**src/rtl/mc_main_controller_ext_if.sv**
```systemverilog
// rtl/mc_main_controller_ext_if.sv - control bus between the main controller and the multicycle datapath
interface mc_main_controller_ext_if #(
  parameter int CNT_W = 16
);
  logic [5:0]       opcode;
  logic             mem_ready;
  logic [3:0]       state;
  logic             mem_req;
  logic             iord;
  logic             mem_write;
  logic             ir_write;
  logic             pc_write;
  logic             branch;
  logic             branch_ne;
  logic [1:0]       pc_src;
  logic             alu_src_a;
  logic [1:0]       alu_src_b;
  logic [1:0]       alu_op;
  logic             reg_dst;
  logic             mem_to_reg;
  logic             reg_write;
  logic             illegal;
  logic [CNT_W-1:0] retired;

  modport master (
    input  opcode, mem_ready,
    output state, mem_req, iord, mem_write, ir_write, pc_write, branch, branch_ne,
           pc_src, alu_src_a, alu_src_b, alu_op, reg_dst, mem_to_reg, reg_write,
           illegal, retired
  );

  modport slave (
    output opcode, mem_ready,
    input  state, mem_req, iord, mem_write, ir_write, pc_write, branch, branch_ne,
           pc_src, alu_src_a, alu_src_b, alu_op, reg_dst, mem_to_reg, reg_write,
           illegal, retired
  );
endinterface

```
**src/rtl/mc_main_controller_ext.sv**
```systemverilog
// rtl/mc_main_controller_ext.sv - multicycle MIPS main controller FSM with direct strobes and retire counter
module mc_main_controller_ext #(
  parameter bit ENABLE_ADDI     = 1'b1,
  parameter bit ENABLE_JUMP     = 1'b1,
  parameter bit ENABLE_BNE      = 1'b1,
  parameter bit TRAP_ON_ILLEGAL = 1'b1,
  parameter int CNT_W           = 16
) (
  input  logic                        clock,
  input  logic                        reset,
  mc_main_controller_ext_if.master    bus
);
  localparam logic [5:0] OP_RTYPE = 6'b000000;
  localparam logic [5:0] OP_LW    = 6'b100011;
  localparam logic [5:0] OP_SW    = 6'b101011;
  localparam logic [5:0] OP_BEQ   = 6'b000100;
  localparam logic [5:0] OP_ADDI  = 6'b001000;
  localparam logic [5:0] OP_J     = 6'b000010;
  localparam logic [5:0] OP_BNE   = 6'b000101;

  typedef enum logic [3:0] {
    S_FETCH   = 4'd0,
    S_DECODE  = 4'd1,
    S_MEMADR  = 4'd2,
    S_MEMRD   = 4'd3,
    S_MEMWB   = 4'd4,
    S_MEMWR   = 4'd5,
    S_EXECUTE = 4'd6,
    S_ALUWB   = 4'd7,
    S_BEQ     = 4'd8,
    S_ADDIEX  = 4'd9,
    S_ADDIWB  = 4'd10,
    S_JEX     = 4'd11,
    S_BNE     = 4'd12,
    S_TRAP    = 4'd13
  } state_t;

  state_t           state_q, state_d;
  logic [CNT_W-1:0] retired_q;
  logic             retire;

  logic       mem_req, iord, mem_write, ir_write, pc_write, branch, branch_ne;
  logic       alu_src_a, reg_dst, mem_to_reg, reg_write, illegal;
  logic [1:0] pc_src, alu_src_b, alu_op;

  always_ff @(posedge clock or posedge reset) begin
    if (reset) begin
      state_q   <= S_FETCH;
      retired_q <= '0;
    end else begin
      state_q <= state_d;
      if (retire)
        retired_q <= retired_q + {{(CNT_W-1){1'b0}}, 1'b1};
    end
  end

  always_comb begin
    state_d    = state_q;
    retire     = 1'b0;
    mem_req    = 1'b0;
    iord       = 1'b0;
    mem_write  = 1'b0;
    ir_write   = 1'b0;
    pc_write   = 1'b0;
    branch     = 1'b0;
    branch_ne  = 1'b0;
    pc_src     = 2'b00;
    alu_src_a  = 1'b0;
    alu_src_b  = 2'b00;
    alu_op     = 2'b00;
    reg_dst    = 1'b0;
    mem_to_reg = 1'b0;
    reg_write  = 1'b0;
    illegal    = 1'b0;
    case (state_q)
      S_FETCH: begin
        // IR and PC only load on the cycle memory actually returns the word
        mem_req   = 1'b1;
        alu_src_b = 2'b01;
        ir_write  = bus.mem_ready;
        pc_write  = bus.mem_ready;
        if (bus.mem_ready)
          state_d = S_DECODE;
      end
      S_DECODE: begin
        alu_src_b = 2'b11;
        if (bus.opcode == OP_LW || bus.opcode == OP_SW)
          state_d = S_MEMADR;
        else if (bus.opcode == OP_RTYPE)
          state_d = S_EXECUTE;
        else if (bus.opcode == OP_BEQ)
          state_d = S_BEQ;
        else if (ENABLE_ADDI && bus.opcode == OP_ADDI)
          state_d = S_ADDIEX;
        else if (ENABLE_JUMP && bus.opcode == OP_J)
          state_d = S_JEX;
        else if (ENABLE_BNE && bus.opcode == OP_BNE)
          state_d = S_BNE;
        else
          state_d = TRAP_ON_ILLEGAL ? S_TRAP : S_FETCH;
      end
      S_MEMADR: begin
        alu_src_a = 1'b1;
        alu_src_b = 2'b10;
        state_d   = (bus.opcode == OP_SW) ? S_MEMWR : S_MEMRD;
      end
      S_MEMRD: begin
        mem_req = 1'b1;
        iord    = 1'b1;
        if (bus.mem_ready)
          state_d = S_MEMWB;
      end
      S_MEMWB: begin
        mem_to_reg = 1'b1;
        reg_write  = 1'b1;
        retire     = 1'b1;
        state_d    = S_FETCH;
      end
      S_MEMWR: begin
        mem_req   = 1'b1;
        iord      = 1'b1;
        mem_write = 1'b1;
        if (bus.mem_ready) begin
          retire  = 1'b1;
          state_d = S_FETCH;
        end
      end
      S_EXECUTE: begin
        alu_src_a = 1'b1;
        alu_op    = 2'b10;
        state_d   = S_ALUWB;
      end
      S_ALUWB: begin
        reg_dst   = 1'b1;
        reg_write = 1'b1;
        retire    = 1'b1;
        state_d   = S_FETCH;
      end
      S_BEQ: begin
        alu_src_a = 1'b1;
        alu_op    = 2'b01;
        pc_src    = 2'b01;
        branch    = 1'b1;
        retire    = 1'b1;
        state_d   = S_FETCH;
      end
      S_ADDIEX: begin
        alu_src_a = 1'b1;
        alu_src_b = 2'b10;
        state_d   = S_ADDIWB;
      end
      S_ADDIWB: begin
        reg_write = 1'b1;
        retire    = 1'b1;
        state_d   = S_FETCH;
      end
      S_JEX: begin
        pc_src   = 2'b10;
        pc_write = 1'b1;
        retire   = 1'b1;
        state_d  = S_FETCH;
      end
      S_BNE: begin
        alu_src_a = 1'b1;
        alu_op    = 2'b01;
        pc_src    = 2'b01;
        branch_ne = 1'b1;
        retire    = 1'b1;
        state_d   = S_FETCH;
      end
      S_TRAP: begin
        illegal = 1'b1;
      end
      default: begin
        state_d = S_FETCH;
      end
    endcase
  end

  assign bus.state      = state_q;
  assign bus.mem_req    = mem_req;
  assign bus.iord       = iord;
  assign bus.mem_write  = mem_write;
  assign bus.ir_write   = ir_write;
  assign bus.pc_write   = pc_write;
  assign bus.branch     = branch;
  assign bus.branch_ne  = branch_ne;
  assign bus.pc_src     = pc_src;
  assign bus.alu_src_a  = alu_src_a;
  assign bus.alu_src_b  = alu_src_b;
  assign bus.alu_op     = alu_op;
  assign bus.reg_dst    = reg_dst;
  assign bus.mem_to_reg = mem_to_reg;
  assign bus.reg_write  = reg_write;
  assign bus.illegal    = illegal;
  assign bus.retired    = retired_q;
endmodule
```
**src/flat_wrapper.sv**
```systemverilog
// flat-port wrapper written by rule: the top's interface ports become plain ports
module mc_main_controller_ext_flat 
#(
  parameter bit ENABLE_ADDI     = 1'b1,
  parameter bit ENABLE_JUMP     = 1'b1,
  parameter bit ENABLE_BNE      = 1'b1,
  parameter bit TRAP_ON_ILLEGAL = 1'b1,
  parameter int CNT_W           = 16
)
  (clock, reset, bus_opcode, bus_mem_ready, bus_state, bus_mem_req, bus_iord, bus_mem_write, bus_ir_write, bus_pc_write, bus_branch, bus_branch_ne, bus_pc_src, bus_alu_src_a, bus_alu_src_b, bus_alu_op, bus_reg_dst, bus_mem_to_reg, bus_reg_write, bus_illegal, bus_retired);
  mc_main_controller_ext_if #(.CNT_W(CNT_W)) bus_i ();
  input  logic clock;
  input  logic reset;
  input wire logic [$bits(bus_i.opcode)-1:0] bus_opcode;
  input wire logic [$bits(bus_i.mem_ready)-1:0] bus_mem_ready;
  output wire logic [$bits(bus_i.state)-1:0] bus_state;
  output wire logic [$bits(bus_i.mem_req)-1:0] bus_mem_req;
  output wire logic [$bits(bus_i.iord)-1:0] bus_iord;
  output wire logic [$bits(bus_i.mem_write)-1:0] bus_mem_write;
  output wire logic [$bits(bus_i.ir_write)-1:0] bus_ir_write;
  output wire logic [$bits(bus_i.pc_write)-1:0] bus_pc_write;
  output wire logic [$bits(bus_i.branch)-1:0] bus_branch;
  output wire logic [$bits(bus_i.branch_ne)-1:0] bus_branch_ne;
  output wire logic [$bits(bus_i.pc_src)-1:0] bus_pc_src;
  output wire logic [$bits(bus_i.alu_src_a)-1:0] bus_alu_src_a;
  output wire logic [$bits(bus_i.alu_src_b)-1:0] bus_alu_src_b;
  output wire logic [$bits(bus_i.alu_op)-1:0] bus_alu_op;
  output wire logic [$bits(bus_i.reg_dst)-1:0] bus_reg_dst;
  output wire logic [$bits(bus_i.mem_to_reg)-1:0] bus_mem_to_reg;
  output wire logic [$bits(bus_i.reg_write)-1:0] bus_reg_write;
  output wire logic [$bits(bus_i.illegal)-1:0] bus_illegal;
  output wire logic [$bits(bus_i.retired)-1:0] bus_retired;
  assign bus_i.opcode = bus_opcode;
  assign bus_i.mem_ready = bus_mem_ready;
  assign bus_state = bus_i.state;
  assign bus_mem_req = bus_i.mem_req;
  assign bus_iord = bus_i.iord;
  assign bus_mem_write = bus_i.mem_write;
  assign bus_ir_write = bus_i.ir_write;
  assign bus_pc_write = bus_i.pc_write;
  assign bus_branch = bus_i.branch;
  assign bus_branch_ne = bus_i.branch_ne;
  assign bus_pc_src = bus_i.pc_src;
  assign bus_alu_src_a = bus_i.alu_src_a;
  assign bus_alu_src_b = bus_i.alu_src_b;
  assign bus_alu_op = bus_i.alu_op;
  assign bus_reg_dst = bus_i.reg_dst;
  assign bus_mem_to_reg = bus_i.mem_to_reg;
  assign bus_reg_write = bus_i.reg_write;
  assign bus_illegal = bus_i.illegal;
  assign bus_retired = bus_i.retired;
  mc_main_controller_ext #(.ENABLE_ADDI(ENABLE_ADDI), .ENABLE_JUMP(ENABLE_JUMP), .ENABLE_BNE(ENABLE_BNE), .TRAP_ON_ILLEGAL(TRAP_ON_ILLEGAL), .CNT_W(CNT_W)) u_core (.clock(clock), .reset(reset), .bus(bus_i));
endmodule
```
**config.mk**
```make
export PLATFORM = ihp-sg13g2
export DESIGN_NAME = mc_main_controller_ext_flat
export DESIGN_NICKNAME = d
export VERILOG_FILES = /design/src/rtl/mc_main_controller_ext_if.sv /design/src/rtl/mc_main_controller_ext.sv /design/src/flat_wrapper.sv
export SDC_FILE = /design/constraint.sdc
export NUM_CORES = 1
export LEC_CHECK = 0
export BUFFER_PORTS_ARGS = -buffer_cell sg13g2_buf_2
export CAP_MARGIN = 40
export CORE_AREA = 30 30 107 110
export DETAILED_ROUTE_END_ITERATION = 6
export DIE_AREA = 0 0 137 140
export SLEW_MARGIN = 15
export SYNTH_ARGS = -nofsm -noshare
export SYNTH_HDL_FRONTEND = slang
export SYNTH_SLANG_ARGS = --single-unit
```
**constraint.sdc**
```tcl
create_clock -name clock -period 1.9 [get_ports clock]
set_input_delay 0.095 -clock clock [delete_from_list [all_inputs] [get_ports clock]]
set_output_delay 0.095 -clock clock [all_outputs]
set_load 0.02 [all_outputs]
```
==> run summary, run 1 <==
===============================================================================================
Final total power                                                                     0.00191 W
Post-route clock period utilization                                                       72.0%
Area of the multi-input gates                                                          1220 µm²
CORE AREA                                                                              6060 µm²
Routed wire length per instance                                                         24.2 µm
Fraction of final layout cells with drive strength greater than 1                         25.4%
Clock tree from TritonCTS                                                                  done
Fraction of the yosys area taken by sequential cells                                      42.7%
Count of buffers from port buffering                                                         46
Later-pin clock latency in the skew report                                              0.18 ns
Die area                                                                              19200 µm²
Clock input transition at the sequential cells of the worst setup and hold paths        0.04 ns
Pin slew with the least headroom to its limit                                          0.310 ns
Htree depth                                                                                   2
Post-synth top area share                                                                 42.7%
Final count of negative-setup-slack endpoints                                                 0
Cells taking the most area after synthesis                                         sg13g2_dfrbpq_1, sg13g2_xnor2_1, sg13g2_nor3_1, sg13g2_nor2_1, sg13g2_o21ai_1
Starting density of the core                                                              37.9%
Final Net Count                                                                             220
Worst Min Path Start                                                               bus_mem_ready
Post_cts resized                                                                              0
Class of the worst hold path                                                       input port to register
Site Rows                                                                                    21
Max-Cap Viols                                                                                 0
Total wirelength of the detailed-routed design                                          5060 µm
Distinct cell type count of the synthesized netlist                                          27
Cts hold-fix bufs                                                                             0
Clock period minus final worst setup slack                                              1.37 ns
Ordered cell list for the critical path                                            or2_2, nand4_1, nor4_2, buf_1, nand2_1, xnor2_1
Final Hold Vio Count                                                                          0
Maximum fanout count along the critical path                                                  8
Worst EP arrival                                                                        1.44 ns
First-pass GRT wire length                                                              7700 µm
Clk_skew                                                                             0.00238 ns
Root buffer cell                                                                   sg13g2_buf_4
Routability congestion estimate from global placement                                     0.532
Worst reg2reg path endpoint                                                        u_core.bus.retired[8]
Via count of the first global-routing pass                                                 1219
Number of well taps                                                                           0
Number of register bits inferred by synthesis                                                20
Cell accounting for the most synthesized area                                      sg13g2_dfrbpq_1
HPWL reported at the end of detailed placement                                          4260 µm
Count of cells along the worst register-to-register path                                      6
Cell depth of the worst min-delay path                                                        3
Syn_nets                                                                                    162
Total area of sequential cells                                                          980 µm²
Number of top-level design ports                                                             47
Static leakage                                                                           212 nW
Die Ht                                                                                   140 µm
Nature of the critical path startpoint                                                 register
Clock sink count                                                                             20
Global route overflow                                                                         0
Vias/cell                                                                                  5.71
Number of DRC markers after the initial detailed-route iteration                             29
Detailed Routing Iterations Pass 1                                                            4
Yosys warning total                                                                           1
Relative max-transition margin                                                            87.6%
Total Negative Setup Slacks                                                                0 ns
Number of buffers between clock root and the deepest sink                                     2
Cell count after synthesis                                                                  153
Power per cell area                                                                  682 nW/µm²
Register-to-register setup slack                                                        0.53 ns
Unrepaired setup endpoints after global routing                                           false
Number of diodes                                                                              0
Antenna violations before repair                                                              0
ANT nets after route                                                                          0
Origin of the critical flop-to-flop path                                           u_core.bus.state[3]
Max-fanout violation count                                                                    0
DRC violations left                                                                           0
Worst voltage drop across the vdd grid                                                  8430 µV
Terminating pin of the worst hold path                                             u_core.bus.state[0]
Netlist Area Pre-Place                                                                 2290 µm²
Upper clock frequency limit                                                           0.731 GHz
Kind of capture point of the worst setup path                                          register
Vias                                                                                       1193
Largest stage delay, worst path                                                         0.32 ns
Mean cell area of the mapped netlist                                                   15.0 µm²
Die Width                                                                                137 µm
Number of buffers added by the clock tree synthesis step                                      5
Run status                                                                         finished, final reports clean
Data required time of the critical path                                                 1.97 ns
GRT Util Overall                                                                          3.54%
Area added between synthesis and finish                                                   22.2%
Number of slew-limit violations in the final report                                           0
Filler cells                                                                                398
Highest-delay cell along the critical path                                         sg13g2_nor4_2
Post-CTS Setup Inserts                                                                        0
Type of the worst setup path                                                       register to register
Pin count of the biggest net entering global routing                                          9
===============================================================================================
==> through the flow <==
| stage | hold slack, ns | instances | cell area [µm²] | worst slack [ns] | utilization [%] |
|---|---|---|---|---|---|
| after global routing | 0.177 | 209 | 2800 | 0.387 | 46.3 |
| after CTS | 0.160 | 209 | 2800 | 0.534 | 46.3 |
| final | 0.171 | 209 | 2800 | 0.531 | 46.3 |
| after global placement | 0.270 | 204 | 2730 | 0.589 | 45.1 |
| after detailed placement | 0.279 | 204 | 2730 | 0.549 | 45.1 |
| after floorplan | 0.224 | 153 | 2290 | 0.578 | - |
==> state kept, by name, summed over array words and instances (netlist names) <==
register            count
u_core.bus.state        4
u_core.bus.retired     16
==> metal layers <==
layer | routed length [µm] | GRT usage, % | vias to the layer above
Metal2 | 2490 | 7.73 | 530
Metal3 | 2520 | 6.56 | 15
Metal1 | - | - | 648
Metal4 | 55 | 0 | 0
Metal5 | 0 | 0 | -
==> cells by family (layout without fill, tap and decap cells) <==
| logic type | count (synthesis) | in the layout | share of synthesized area, % |
|---|---|---|---|
| AOI/OAI and AO/OA | 20 | 20 | 8.62 |
| xor gates and xnor gates | 18 | 18 | 11.4 |
| buffers and inverters | 12 | 68 | 4.11 |
| DFF | 20 | 20 | 42.7 |
| muxes | 1 | 1 | 0.791 |
| and+or+nand+nor | 82 | 82 | 32.4 |
==> layout make-up <==
type	instances	share of cell area [%]
clock buffers	5	2.59
inverters	5	0.971
multi-input cells	121	43.5
flip-flops and latches	20	35.0
repair buffers	58	18.0
==> worst max-delay path, delay by kind of cell (launching register included) <==
kind          cells  cell delay [ns]
simple gates      4             0.74
flops             1             0.25
buf+inv           1             0.17
xor+xnor          1             0.09
==> how the worst max path moves through the flow <==
stage / startpoint / endpoint / slack (ns) / depth (start not counted)
after global routing: u_core.bus.state[3] / u_core.bus.retired[8] / 0.39 / 6
after floorplan: u_core.bus.state[3] / u_core.bus.retired[10] / 0.58 / 6
after global placement: u_core.bus.state[1] / u_core.bus.retired[8] / 0.59 / 7
after detailed placement: u_core.bus.state[3] / u_core.bus.retired[8] / 0.55 / 6
final: u_core.bus.state[3] / u_core.bus.retired[8] / 0.53 / 6
after CTS: u_core.bus.state[3] / u_core.bus.retired[8] / 0.53 / 6
==> synthesized netlist by cell type (all sizes together) <==
library cell	n
a21o	3
a21oi	4
a22oi	3
and2	6
and3	2
and4	1
buf	7
dfrbpq	20
inv	5
mux2	1
nand2	11
nand2b	8
nand3	7
nand3b	2
nand4	5
nor2	17
nor2b	3
nor3	14
nor4	2
o21ai	10
or2	3
or3	1
xnor2	14
xor2	4
==> report_power, final <==
| group | internal [W] | switching [W] |
|---|---|---|
| sequential | 0.000728 | 0.0000735 |
| combinational | 0.000368 | 0.000559 |
| clock | 0.0000965 | 0.0000858 |
| total | 0.00119 | 0.000718 |
==> cells in the final DEF, fill, tap and decap left out, drive strengths merged, types with 3 or more instances in the layout <==
master and count:
nor2 17, o21ai 10, dfrbpq 20, and2 6, buf 63, a21oi 4, a21o 3, nand2 11
inv 5, a22oi 3, xor2 4, nand2b 8, nand3 7, or2 3, nor3 14, nor2b 3
nand4 5, xnor2 14
No activity file was read; power rests on OpenSTA's default activity.
==> inputs of run 2 (changes only) <==
==> constraint.sdc (replaced) <==
create_clock -name clock -period 1.3 [get_ports clock]
set_input_delay 0.065 -clock clock [delete_from_list [all_inputs] [get_ports clock]]
set_output_delay 0.065 -clock clock [all_outputs]
set_load 0.02 [all_outputs]
==> run summary, run 2 (synthesis results as in run 1) <==
===============================================================================================
Run status                                                                         finished, final reports clean
Maximum fanout count along the critical path                                                  8
Site Rows                                                                                    21
Clock input transition at the sequential cells of the worst setup and hold paths        0.04 ns
First-pass GRT wire length                                                              7930 µm
Largest stage delay, worst path                                                         0.21 ns
Hold slack                                                                             0.128 ns
Type of the worst setup path                                                       register to output port
Most common cell after layout, fill and taps aside                                 sg13g2_buf_2
Filler cells                                                                                377
ANT nets after route                                                                          0
Relative max-transition margin                                                            91.1%
Clk_skew                                                                             0.00393 ns
Detailed Routing Iterations Pass 1                                                            6
Power per cell area                                                                  994 nW/µm²
Top Family by Delay on Critical Path                                               buffers and inverters
Cts hold-fix bufs                                                                             0
Count of buffers from port buffering                                                         46
Global route overflow                                                                         0
Number of top-level design ports                                                             47
Pin slew with the least headroom to its limit                                          0.222 ns
Clock period minus final worst setup slack                                              1.22 ns
Nature of the critical path startpoint                                                 register
Static leakage                                                                           212 nW
Pin count of the biggest net entering global routing                                          9
Worst voltage drop across the vdd grid                                                  6220 µV
Final count of negative-setup-slack endpoints                                                 0
Class of the worst hold path                                                       input port to register
Htree depth                                                                                   2
Clock tree from TritonCTS                                                                  done
Final Net Count                                                                             229
Instance area at placement                                                             2790 µm²
Die Width                                                                                137 µm
Metal3 track utilization from global routing                                              6.36%
WP buf/inv                                                                                    4
Metal4 layer usage reported by global route                                                  0%
Final total power                                                                     0.00286 W
Routed wire length per instance                                                         23.8 µm
Number of DRC markers after the initial detailed-route iteration                             45
Ordered cell list for the critical path                                            buf_2, buf_2, buf_2, nor2_1, and3_1, or2_1, buf_2
Via count of the first global-routing pass                                                 1280
Max-fanout violation count                                                                    0
Area added between synthesis and finish                                                   25.6%
Total Negative Setup Slacks                                                                0 ns
Number of flip-flops in the largest register                                                 16
Vias                                                                                       1253
Routability congestion estimate from global placement                                     0.531
Upper clock frequency limit                                                           0.821 GHz
Number of well taps                                                                           0
Routing usage on Metal2                                                                   8.51%
Total wirelength of the detailed-routed design                                          5200 µm
Worst EP arrival                                                                        1.15 ns
Data required time of the critical path                                                 1.24 ns
Later-pin clock latency in the skew report                                              0.19 ns
Die area                                                                              19200 µm²
Number of slew-limit violations in the final report                                           0
Total area of sequential cells                                                          980 µm²
Highest-delay cell along the critical path                                         sg13g2_dfrbpq_1
HPWL reported at the end of detailed placement                                          4360 µm
Final Hold Vio Count                                                                          0
Layer carrying the most global-route usage                                               Metal2
Die Ht                                                                                   140 µm
Starting density of the core                                                              37.9%
Unrepaired setup endpoints after global routing                                            true
DRC violations left                                                                           0
Max-Cap Viols                                                                                 0
Kind of capture point of the worst setup path                                       output port
Area of the multi-input gates                                                          1220 µm²
Vias/cell                                                                                  5.75
Antenna violations before repair                                                              0
Post-route clock period utilization                                                       93.7%
Root buffer cell                                                                   sg13g2_buf_4
CORE AREA                                                                              6060 µm²
GRT Util Overall                                                                          3.66%
Most repeated library cell on the critical path                                    sg13g2_buf_2
Post-route cell area                                                                   2880 µm²
Number of buffers added by the clock tree synthesis step                                      5
Clock sink count                                                                             20
Number of diodes                                                                              0
Fraction of final layout cells with drive strength greater than 1                         26.6%
Top library cells by usage in the layout, fill and taps aside                      sg13g2_buf_2, sg13g2_dfrbpq_1, sg13g2_buf_1
Number of buffers between clock root and the deepest sink                                     2
===============================================================================================
## run 2: worst min-delay path: cells and delay by family
family,cells,cell delay [ns]
buffers and inverters,1,0.08
AO/OA/AOI/OAI,1,0.05
AND/OR/NAND/NOR,1,0.04
## run 2: final cells by class
class                           instances  share of cell area (%)
Multi-Input combinational cell        121                    42.5
Inverter                                5                   0.945
Sequential cell                        20                    34.0
Clock buffer                            5                    2.52
Timing Repair Buffer                   67                    20.0
## run 2: metrics by stage
step                      utilization [%]  worst slack (ns)  cells
after floorplan                         -           0.00588    153
after global placement               46.0             0.153    212
after detailed placement             46.0            0.0790    212
after CTS                            47.3            0.0247    217
after global routing                 47.5         -0.000569    218
final                                47.5            0.0819    218
## run 2: worst paths after layout
check	from	end	slack (ns)	depth (start not counted)
worst max-delay path	u_core.bus.state[2]	bus_pc_write	0.08	7
worst min-delay path	bus_mem_ready	u_core.bus.state[0]	0.13	3
worst max register to register	u_core.bus.state[2]	u_core.bus.retired[10]	0.12	6
worst min register to register	u_core.bus.retired[15]	u_core.bus.retired[15]	0.28	1
max in group asynchronous	reset	u_core.bus.retired[2]	0.77	3
min in group asynchronous	reset	u_core.bus.retired[15]	0.24	2
## run 2: power breakdown
part           internal [W]  switching [W]  total (W)
Sequential          0.00106       0.000101    0.00116
Clock              0.000141       0.000123   0.000264
Combinational      0.000582       0.000850    0.00143
## run 2: what timing repair did
action                     4_1_cts  5_1_grt
pin swaps                        0        1
resized for setup                1        3
setup buffers                    0        1
setup endpoints to repair        1        6
## run 2: metal layers
layer   up-vias  share of wire (%)  wire length (µm)
Metal5        -                  0                 0
Metal2      567                 51              2650
Metal3       16                 48              2500
Metal1      670                  -                 -
Metal4        0               0.94                49
==> inputs of run 3 (changes only) <==
--- a/config.mk
+++ b/config.mk
@@ -10,6 +10,7 @@
 export CORE_AREA = 30 30 107 110
 export DETAILED_ROUTE_END_ITERATION = 6
 export DIE_AREA = 0 0 137 140
+export PLACE_DENSITY = 0.62
 export SLEW_MARGIN = 15
 export SYNTH_ARGS = -nofsm -noshare
 export SYNTH_HDL_FRONTEND = slang
==> run summary, run 3 (synthesis results as in run 1) <==
===============================================================================================
Count of buffers from port buffering                                                         46
Class of the worst hold path                                                       input port to register
Clock tree from TritonCTS                                                                  done
Pin count of the biggest net entering global routing                                          9
Fraction of final layout cells with drive strength greater than 1                         26.7%
Antenna violations before repair                                                              0
Via count of the first global-routing pass                                                 1293
Power per cell area                                                                  997 nW/µm²
Upper clock frequency limit                                                           0.830 GHz
Max-fanout violation count                                                                    0
DRC violations left                                                                           0
Die Ht                                                                                   140 µm
Die area                                                                              19200 µm²
Largest stage delay, worst path                                                         0.20 ns
Count of cells along the worst register-to-register path                                      7
Vias                                                                                       1255
Max-Cap Viols                                                                                 0
Most common cell after layout, fill and taps aside                                 sg13g2_buf_2
Kind of capture point of the worst setup path                                       output port
Static leakage                                                                           209 nW
Number of well taps                                                                           0
CORE AREA                                                                              6060 µm²
Relative max-transition margin                                                            90.8%
Clock input transition at the sequential cells of the worst setup and hold paths        0.04 ns
Number of buffers between clock root and the deepest sink                                     2
Total wirelength of the detailed-routed design                                          5440 µm
Nature of the critical path startpoint                                                 register
Worst Min Path Start                                                               bus_mem_ready
Unrepaired setup endpoints after global routing                                           false
GRT Util Overall                                                                          3.77%
Global route overflow                                                                         0
Data required time of the critical path                                                 1.24 ns
Vias/cell                                                                                  5.78
Total Negative Setup Slacks                                                                0 ns
Final cell utilization of the core                                                        47.5%
Top library cells by usage in the layout, fill and taps aside                      sg13g2_buf_2, sg13g2_dfrbpq_1, sg13g2_nor2_1
Number of DRC markers after the initial detailed-route iteration                             60
Starting density of the core                                                              37.9%
Pin slew with the least headroom to its limit                                          0.231 ns
Filler cells                                                                                392
Ordered cell list for the critical path                                            buf_1, inv_1, nor2_1, nand2_1, a21oi_1, buf_2
Type of the worst setup path                                                       register to output port
Final total power                                                                     0.00287 W
Final count of negative-setup-slack endpoints                                                 0
Post-route clock period utilization                                                       92.7%
Worst voltage drop across the vdd grid                                                  7340 µV
Final Net Count                                                                             228
First-pass GRT wire length                                                              8230 µm
Routed wire length per instance                                                         25.1 µm
HPWL reported at the end of detailed placement                                          4540 µm
Highest-delay cell along the critical path                                         sg13g2_dfrbpq_1
Clk_skew                                                                             0.00334 ns
Root buffer cell                                                                   sg13g2_buf_4
Worst EP arrival                                                                        1.14 ns
Run status                                                                         finished, final reports clean
Number of diodes                                                                              0
Origin of the critical flop-to-flop path                                           u_core.bus.state[2]
Maximum fanout count along the critical path                                                  7
Routability congestion estimate from global placement                                     0.525
Worst reg2reg path endpoint                                                        u_core.bus.retired[13]
Die Width                                                                                137 µm
Clock period minus final worst setup slack                                              1.20 ns
Area added between synthesis and finish                                                   25.6%
ANT nets after route                                                                          0
Number of buffers added by the clock tree synthesis step                                      5
Htree depth                                                                                   2
Final Hold Vio Count                                                                          0
Cts hold-fix bufs                                                                             0
Number of flip-flops in the largest register                                                 16
Site Rows                                                                                    21
Later-pin clock latency in the skew report                                              0.18 ns
Cell depth of the worst min-delay path                                                        3
Number of top-level design ports                                                             47
Number of slew-limit violations in the final report                                           0
Clock sink count                                                                             20
Detailed Routing Iterations Pass 1                                                            4
Terminating pin of the worst hold path                                             u_core.bus.state[0]
Register-to-register setup slack                                                        0.11 ns
===============================================================================================
-- run 3: power breakdown --
group | total [W] | switching, W | internal (W)
Combinational | 0.00145 | 0.000865 | 0.000583
Sequential | 0.00116 | 0.0000941 | 0.00106
Clock | 0.000265 | 0.000124 | 0.000141
-- run 3: cell type report --
| cell class | instances | area [µm²] | area share [%] |
|---|---|---|---|
| multi-input combinational | 121 | 1220 | 42.5 |
| sequential | 20 | 980 | 34.0 |
| timing repair buffer | 66 | 575 | 20.0 |
| clock buffer | 5 | 72.6 | 2.52 |
| inverter | 5 | 27.2 | 0.945 |
-- run 3: worst max-delay path by stage --
| stage | startpoint | end | slack (ns) | cells after the start |
|---|---|---|---|---|
| after global routing | u_core.bus.state[1] | bus_alu_src_b[1] | 0.005 | 6 |
| after global placement | u_core.bus.state[2] | u_core.bus.retired[13] | 0.09 | 6 |
| after detailed placement | u_core.bus.state[2] | u_core.bus.retired[13] | 0.04 | 6 |
| after floorplan | u_core.bus.state[3] | u_core.bus.retired[10] | 0.006 | 6 |
| final | u_core.bus.state[1] | bus_alu_src_b[1] | 0.1 | 6 |
| after CTS | u_core.bus.state[2] | u_core.bus.retired[13] | 0.02 | 6 |
-- run 3: routing by layer --
| layer | GRT usage [%] | routed length [µm] | share of wire [%] | up-vias |
|---|---|---|---|---|
| Metal2 | 10.1 | 3200 | 59 | 562 |
| Metal3 | 5.57 | 2170 | 40 | 27 |
| Metal1 | - | - | - | 666 |
| Metal5 | 0 | 0 | 0 | - |
| Metal4 | 0 | 74 | 1.4 | 0 |
-- run 3: repair_timing --
item                       4_1_cts  5_1_grt
setup endpoints to repair        1       11
pin swaps                        0        1
setup buffers                    0        2
gates resized for setup          2        3
-- run 3: through the flow --
step / hold WS, ns / setup WS, ns / area (µm²) / cells
after global routing: 0.160 / 0.00458 / 2880 / 217
final: 0.152 / 0.0950 / 2880 / 217
after detailed placement: 0.272 / 0.0355 / 2770 / 210
after global placement: 0.270 / 0.0900 / 2770 / 210
after CTS: 0.147 / 0.0232 / 2850 / 215
after floorplan: 0.194 / 0.00588 / 2290 / 153
-- run 3: worst max-delay path, delay by kind of cell, from the launching register on --
family | cells | cell delay [ns]
AND/OR/NAND/NOR | 2 | 0.26
buffers and inverters | 3 | 0.40
AO/OA/AOI/OAI | 1 | 0.09
flip-flops | 1 | 0.20
